==> src/rtl/demux_1x4_stream.sv <==
// rtl/demux_1x4_stream.sv - 1-to-4 stream demultiplexer with one holding register per channel
//
// Steers each accepted input word into one of four output channels. Each
// channel owns a single holding register (data + valid flag), so a channel
// can accept a new word in the same cycle it delivers the old one.
//
// Configuration macro: DEMUX_ROUND_ROBIN_EN
//   defined   - destination comes from an internal 2-bit round-robin pointer
//               that advances once per accepted word; s0/s1 are ignored.
//   undefined - destination is {s1,s0}.
//
// Ports:
//   clk        - clock, all state updates on the rising edge
//   rst        - synchronous active-high reset
//   x_in       - input data word (bits wide)
//   in_valid   - x_in carries a word this cycle
//   in_ready   - the block accepts the word this cycle (combinational)
//   s0, s1     - destination select, LSB / MSB
//   y0..y3     - per-channel registered data
//   out_valid  - bit k set: y<k> holds an undelivered word
//   out_ready  - bit k set: channel k sink takes y<k> this cycle

module demux_1x4_stream #(
    parameter int bits = 16
) (
    input  logic            clk,
    input  logic            rst,
    input  logic [bits-1:0] x_in,
    input  logic            in_valid,
    output logic            in_ready,
    input  logic            s0,
    input  logic            s1,
    output logic [bits-1:0] y0,
    output logic [bits-1:0] y1,
    output logic [bits-1:0] y2,
    output logic [bits-1:0] y3,
    output logic [3:0]      out_valid,
    input  logic [3:0]      out_ready
);

    logic [bits-1:0] data_q [4];
    logic [bits-1:0] data_d [4];
    logic [3:0]      valid_q;
    logic [3:0]      valid_d;
    logic [1:0]      dst;
    logic            accept;

`ifdef DEMUX_ROUND_ROBIN_EN
    logic [1:0] ptr_q;
    logic [1:0] ptr_d;
    logic       unused_sel;

    // Select inputs stay on the port list but carry no meaning here.
    assign unused_sel = s0 ^ s1;
    assign dst        = ptr_q;
    assign ptr_d      = accept ? ptr_q + 2'd1 : ptr_q;
`else
    assign dst = {s1, s0};
`endif

    // A channel can take a word if it is empty or is being emptied this cycle.
    // Held low during reset so nothing presented then is consumed.
    assign in_ready = !rst && (!valid_q[dst] || out_ready[dst]);
    assign accept   = in_valid && in_ready;

    always_comb begin
        // Drain first, then let a load on the same channel override it so a
        // simultaneous deliver+accept keeps the channel valid without a bubble.
        valid_d = valid_q & ~out_ready;
        for (int k = 0; k < 4; k++) begin
            data_d[k] = data_q[k];
        end
        if (accept) begin
            valid_d[dst] = 1'b1;
            data_d[dst]  = x_in;
        end
    end

    always_ff @(posedge clk) begin
        if (rst) begin
            valid_q <= 4'b0000;
            for (int k = 0; k < 4; k++) begin
                data_q[k] <= '0;
            end
`ifdef DEMUX_ROUND_ROBIN_EN
            ptr_q <= 2'd0;
`endif
        end else begin
            valid_q <= valid_d;
            for (int k = 0; k < 4; k++) begin
                data_q[k] <= data_d[k];
            end
`ifdef DEMUX_ROUND_ROBIN_EN
            ptr_q <= ptr_d;
`endif
        end
    end

    assign y0        = data_q[0];
    assign y1        = data_q[1];
    assign y2        = data_q[2];
    assign y3        = data_q[3];
    assign out_valid = valid_q;

endmodule

==> config.mk <==
export PLATFORM = ihp-sg13g2
export DESIGN_NAME = demux_1x4_stream
export DESIGN_NICKNAME = d
export VERILOG_FILES = /design/src/rtl/demux_1x4_stream.sv
export SDC_FILE = /design/constraint.sdc
export NUM_CORES = 1
export LEC_CHECK = 0
export ABC_AREA = 1
export ABC_CLOCK_PERIOD_IN_PS = 2900
export BUFFER_PORTS_ARGS = -buffer_cell sg13g2_buf_2
export CORE_MARGIN = 24
export CORE_UTILIZATION = 59
export DETAILED_ROUTE_END_ITERATION = 7
export GPL_ROUTABILITY_DRIVEN = 0
export PLACE_DENSITY = 0.95
export SLEW_MARGIN = 25
export SYNTH_ARGS = -nofsm -noshare
export SYNTH_HDL_FRONTEND = slang
export SYNTH_SLANG_ARGS = --single-unit
export TNS_END_PERCENT = 20
==> constraint.sdc <==
create_clock -name clk -period 2.9 [get_ports clk]
set_input_delay 0.87 -clock clk [delete_from_list [all_inputs] [get_ports clk]]
set_output_delay 0.87 -clock clk [all_outputs]
set_load 0.05 [all_outputs]
==> results.md, run 1 <==
* Die W at 155 um
* Crit Path Class: input pin to output port
* Worst R2R End: data_q[2][3]
* Number of well taps at 0
* Worst Path Buf+Inv at 3
* Slowest-stage cell, CP: buf_2
* Failing checks: fanout limit
* Iter 0 DRT Violations at 379
* Core box area at 0.0109 mm2
* Dpl hpwl at 12.3 mm
* Max Slew Vio Count at 0
* Synth unique cells at 18
* Row count at 27
* CP Data Arrival Time at 1.66 ns
* Metal3 wire len at 6.06 mm
* Reg2Reg Setup Slack at 1.27 ns
* Area Overhead vs Synth at 25.6%
* Max-fanout violation count at 1
* Residual DRC at 0
* Final Cell Area at 0.00842 mm2
* Final Net Count at 693
* Critical path origin: s0
* Routed WL at 15.4 mm
* Worst VDD drop at 5.02 mV
* CTS buffer count at 17
* Status: finished with violations
* Metal2 WL at 8.06 mm
* Total negative slack at 0 ns
* Worst path depth at 8
* Post-Syn Area per Cell at 14.1 um2
* IO Pins at 94
* Drt via density at 5.35
* Worst skew pair latency at 0.33 ns
* Synth warn at 1
* Fillcell total at 486
* Leakage Power at 0.202 uW
* CTS sink cnt at 68
* Power Total at 2240 uW
* Initial antenna violation count at 0
* Routed Antenna Nets at 0
* RSZ-0062 raised after global routing: no
* Routed WL per cell at 22.7 um
* Clk slew on worst S/H paths at 0.03 ns
* Hold-fix buffers, CTS at 0
* Worst-path cell chain: buf_2, inv_1, nand2_1, nor2b_1, nor2_1, nand2_1, a21oi_2, buf_2
* Maximum clock insertion buffer count at 2
* # setup viols final at 0
* CP top delay family: buffers and inverters
* Fmax at 396 MHz
* DR pass1 iterations at 5
* Die area at 0.0239 mm2
* Largest net degree at the start of global routing at 17
* First-pass GRT wire length at 23.9 mm
* Diode count at 0
* Max Cap Violations at 0
* CP endpoint: in_ready
* PwrDens at 266 mW/mm2
* Sequential Area at 0.00333 mm2
* Die height at 155 um
* Syn Inst Count at 477
* Post-CTS sizing at 0
* Skew final at 0.00421 ns
* Initial core utilization at 61.7%
* Worst-margin pin slew at 0.427 ns
* H-tree levels at 4
* Total GRT Usage at 9.03%
* Metal4 wire len at 1.26 mm
* R2r startpoint: out_valid[3]
* Placed Area at 0.00797 mm2
* Post-CTS setup repair buffer count at 0
* DR vias at 3629
* Max FO, Critical Path at 7
* Final period utilization at 87.2%
* Worst min path class: register to register
* Vias in the first global route at 3565
* Register bit total from synthesis at 68
* Register area share after synthesis at 49.7%
* Worst setup EP type: output port
* Final Hold Fails at 0
* CTS tree: built
* CP startpoint kind: input pin
* Synthesized cell area at 0.00671 mm2
* Largest stage delay on the critical path at 0.20 ns
* Minimum clock period at 2.53 ns
* Area occupied by multi-input gates at 0.00250 mm2
* CP required at 2.03 ns
* Root buffer cell: buf_4
* Share of cells above drive strength 1 at 16.8%
* PortBufs at 93
* Register-to-Register Path Depth at 10
* Overflow after GRT at 0
* Slew Limit Headroom at 83.0%
## layer usage
layer	vias up	global-route usage, %	share of wire, %
Metal4	0	1.24	8.2
Metal1	1853	-	-
Metal3	185	12.6	39
Metal5	-	0	0
Metal2	1591	23.7	52
## synthesized netlist by cell type
cell type / instances / area (um2)
nand2_1: 135 / 980
inv_1: 87 / 474
dfrbpq_1: 68 / 3330
nand4_1: 68 / 740
nor2b_1: 67 / 608
buf_1: 18 / 131
buf_4: 8 / 116
buf_8: 6 / 142
a21oi_1: 4 / 36.3
nand2b_1: 4 / 36.3
nand3_1: 3 / 27.2
nor2_1: 2 / 14.5
nor2_2: 2 / 21.8
a21oi_2: 1 / 14.5
buf_2: 1 / 9.07
nand2_2: 1 / 10.9
nor3_1: 1 / 9.07
tiehi: 1 / 7.26
## state kept, by name, indices dropped and copies added (netlist names)
register	count
out_valid	4
data_q	64
## area by class of cell
class                   count  area share (%)
tie cells                  68            5.86
clock inverters            12           0.775
repair buffers            138            13.9
multi-input cells         288            29.7
inverters                  87            5.62
flip-flops and latches     68            39.5
clock buffers              17            4.65
## worst register-to-register path: stages (launching register included)
cell      delay (ns)
dfrbpq_1        0.19
nor2b_1         0.09
nor2_1          0.07
nand2_1         0.11
a21oi_2         0.17
buf_1           0.19
buf_1           0.16
buf_1           0.14
buf_1           0.17
nand4_1         0.13
nor2b_1         0.11
## per-stage QoR
step	cells	worst slack, ns	util [%]	hold slack [ns]
2_1_floorplan	544	0.614	-	0.429
3_3_place_gp	649	0.430	73.3	0.304
3_5_place_dp	649	0.393	73.3	0.312
4_1_cts	678	0.390	77.5	0.321
5_1_grt	678	0.304	77.5	0.340
6_report	678	0.372	77.5	0.318
## placed cells by master, fill, tap and decap left out, types with 4 or more instances in the layout
| cell | instances |
|---|---|
| buf_1 | 45 |
| nand2b_1 | 4 |
| dfrbpq_1 | 68 |
| tiehi | 68 |
| a21oi_1 | 4 |
| nor2b_1 | 67 |
| buf_8 | 16 |
| inv_1 | 99 |
| nand2_1 | 135 |
| nand4_1 | 68 |
| buf_2 | 93 |
## power by group
| group | internal (uW) | total (uW) | switching, uW |
|---|---|---|---|
| registers | 1310 | 1320 | 9.82 |
| logic | 61.8 | 219 | 157 |
| clock network | 428 | 701 | 273 |
## cells by family after synthesis
family                 share of synthesized area [%]
buffers and inverters                           13.0
other                                          0.108
flip-flops                                      49.7
AO/OA/AOI/OAI                                  0.757
AND/OR/NAND/NOR                                 36.5
## worst min-delay path by stage
stage | startpoint | cells after the start | slack [ns] | endpoint
2_1_floorplan | out_valid[1] | 2 | 0.43 | out_valid[1]
3_3_place_gp | out_valid[0] | 2 | 0.30 | out_valid[0]
3_5_place_dp | out_valid[1] | 2 | 0.31 | out_valid[1]
4_1_cts | out_valid[1] | 2 | 0.32 | out_valid[1]
5_1_grt | out_valid[0] | 2 | 0.34 | out_valid[0]
6_report | out_valid[1] | 2 | 0.32 | out_valid[1]
(Power assumes the default switching activity.)
==> run 2: changes to the inputs <==
==> constraint.sdc (replaced) <==
create_clock -name clk -period 2.9 [get_ports clk]
set_input_delay 0.58 -clock clk [delete_from_list [all_inputs] [get_ports clk]]
set_output_delay 0.58 -clock clk [all_outputs]
set_load 0.05 [all_outputs]
==> results.md, run 2 (same netlist as run 1, synthesis figures left out) <==
* CTS sink cnt at 68 (unchanged)
* Clk slew on worst S/H paths at 0.03 ns (about the same)
* Die height at 155 um (unchanged)
* Row count at 27 (unchanged)
* Post-CTS setup repair buffer count at 0 (unchanged)
* Setup Slack @ Placement at 0.909 ns (+0.516 ns)
* Reg2Reg Setup Slack at 1.43 ns (+0.16 ns)
* Number of flip-flops in the largest register at 64 (unchanged)
* PwrDens at 265 mW/mm2 (-0.35%)
* Routed Antenna Nets at 0 (unchanged)
* CP startpoint kind: input pin
* H-tree levels at 4 (unchanged)
* Diode count at 0 (unchanged)
* IO Pins at 94 (unchanged)
* Register-to-Register Path Depth at 9 (-1)
* Worst R2R End: data_q[1][7]
* Worst setup EP type: output port
* # setup viols final at 0 (unchanged)
* Dpl hpwl at 12.2 mm (-0.59%)
* Worst skew pair latency at 0.33 ns (about the same)
* Final period utilization at 65.2% (-22 points)
* Worst min path class: register to register
* Total GRT Usage at 8.77% (-0.25 points)
* DR vias at 3599 (-0.83%)
* Fillcell total at 466 (-4.1%)
* Hold_sp: out_valid[0]
* RSZ-0062 raised after global routing: no
* Initial core utilization at 61.7% (unchanged)
* Core box area at 0.0109 mm2 (unchanged)
* Iter 0 DRT Violations at 318 (-16%)
* Metal4 wire len at 981 um (-22%)
* Initial antenna violation count at 0 (unchanged)
* Post-CTS sizing at 0 (unchanged)
* Final Hold Fails at 0 (unchanged)
* Hold-fix buffers, CTS at 0 (unchanged)
* Non-Filler Instances at 680 (+0.29%)
* CTS tree: built
* Routed WL per cell at 22.1 um (-2.7%)
* Vias in the first global route at 3435 (-3.6%)
* CP Data Arrival Time at 1.31 ns (-0.35 ns)
* First-pass GRT wire length at 23.0 mm (-3.6%)
* Die area at 0.0239 mm2 (unchanged)
* Failing checks: fanout limit
* Final Util at 77.6% (+0.13 points)
* Crit Path Class: input pin to output port
* Slew Limit Headroom at 89.7% (+6.7 points)
* Metal2 WL at 7.96 mm (-1.3%)
* Total negative slack at 0 ns (unchanged)
* CTS buffer count at 17 (unchanged)
* Worst-margin pin slew at 0.259 ns (-0.169 ns)
* PortBufs at 93 (unchanged)
* Final Cell Area at 0.00844 mm2 (+0.17%)
* DR pass1 iterations at 5 (unchanged)
* R2r startpoint: out_valid[3]
* Largest net degree at the start of global routing at 17 (unchanged)
* Max-fanout violation count at 1 (unchanged)
* Drt via density at 5.29 (-1.1%)
* Hold Crit Depth at 2 (unchanged)
* Largest Register: data_q
* CP required at 2.32 ns (+0.29 ns)
* Die W at 155 um (unchanged)
* Metal3 wire len at 6.07 mm (+0.15%)
* Largest stage delay on the critical path at 0.18 ns (-0.02 ns)
* Skew final at 0.00471 ns (+0.000501 ns)
* Overflow after GRT at 0 (unchanged)
* Maximum clock insertion buffer count at 2 (unchanged)
* Placed Cells at 651 (+0.31%)
* Most frequent cells in the layout: nand2_1, inv_1, buf_2
* Critical path origin: s1
* Placed Area at 0.00798 mm2 (+0.18%)
* Worst-path cell chain: buf_2, inv_1, nand2_1, nor2b_1, nor2_1, nand2_1, a21oi_2, buf_2
* Area occupied by multi-input gates at 0.00250 mm2 (unchanged)
* Final Net Count at 695 (+0.29%)
* Residual DRC at 0 (unchanged)
* Leakage Power at 0.205 uW (+1.3%)
* Status: finished with violations
* Minimum clock period at 1.89 ns (-0.638 ns)
* Max FO, Critical Path at 7 (unchanged)
* Root buffer cell: buf_4
* Number of well taps at 0 (unchanged)
* Worst VDD drop at 10.9 mV (+120%)
* Commonest non-fill, non-tap cell in the layout: nand2_1
* Share of cells above drive strength 1 at 16.8% (-0.049 points)
* Setup ws final at 1.01 ns (+0.638 ns)
* Area Overhead vs Synth at 25.8%
* Routed WL at 15.0 mm (-2.4%)
* Max Slew Vio Count at 0 (unchanged)
* Max Cap Violations at 0 (unchanged)
* Hold EP: out_valid[0]
* Fmax at 529 MHz (+34%)
* Slowest-stage cell, CP: buf_2
* Sequential Area at 0.00333 mm2 (unchanged)
==> run 2: cell types whose count changed in the layout (fill, tap and decap cells not counted) <==
cell   previous run  this run
buf_1            45        47
==> run 2: report_power, final <==
group	switching (uW)	internal, uW
Clock	270	428
Sequential	9.83	1310
Combinational	156	62.1
==> run 2: cell type report <==
class	instances	share of cell area, %
clock buffer	17	4.64
clock inverter	12	0.774
inverter	87	5.61
multi-input combinational	288	29.6
sequential	68	39.5
tie	68	5.85
timing repair buffer	140	14.0
==> run 2: how the worst max path moves through the flow <==
| stage | end | slack (ns) | cells past startpoint |
|---|---|---|---|
| 5_1_grt | in_ready | 0.95 | 8 |
| 4_1_cts | in_ready | 1.03 | 8 |
| 3_5_place_dp | data_q[1][7] | 0.91 | 12 |
| 6_report | in_ready | 1.01 | 8 |
| 3_3_place_gp | data_q[3][12] | 1.03 | 9 |
| 2_1_floorplan | in_ready | 1.19 | 6 |
==> run 2: critical path, delay by kind of cell <==
family / cells / cell delay [ns]
buffers and inverters: 3 / 0.34
AND/OR/NAND/NOR: 4 / 0.27
AO/OA/AOI/OAI: 1 / 0.11
==> run 2: metal layers <==
layer,GRT usage (%),part of all wire [%],vias up
Metal1,-,-,1869
Metal2,23.5,53,1572
Metal3,12.5,40,156
Metal4,0.420,6.5,2
Metal5,0,0.020,-
==> run 2: metrics by stage <==
| step | total power (uW) | hold WS [ns] |
|---|---|---|
| finish | 2230 | 0.318 |
| floorplan | 1480 | 0.429 |
| detailed placement | 1550 | 0.314 |
| global route | 2310 | 0.347 |
| global placement | 1540 | 0.303 |
| CTS | 2240 | 0.323 |
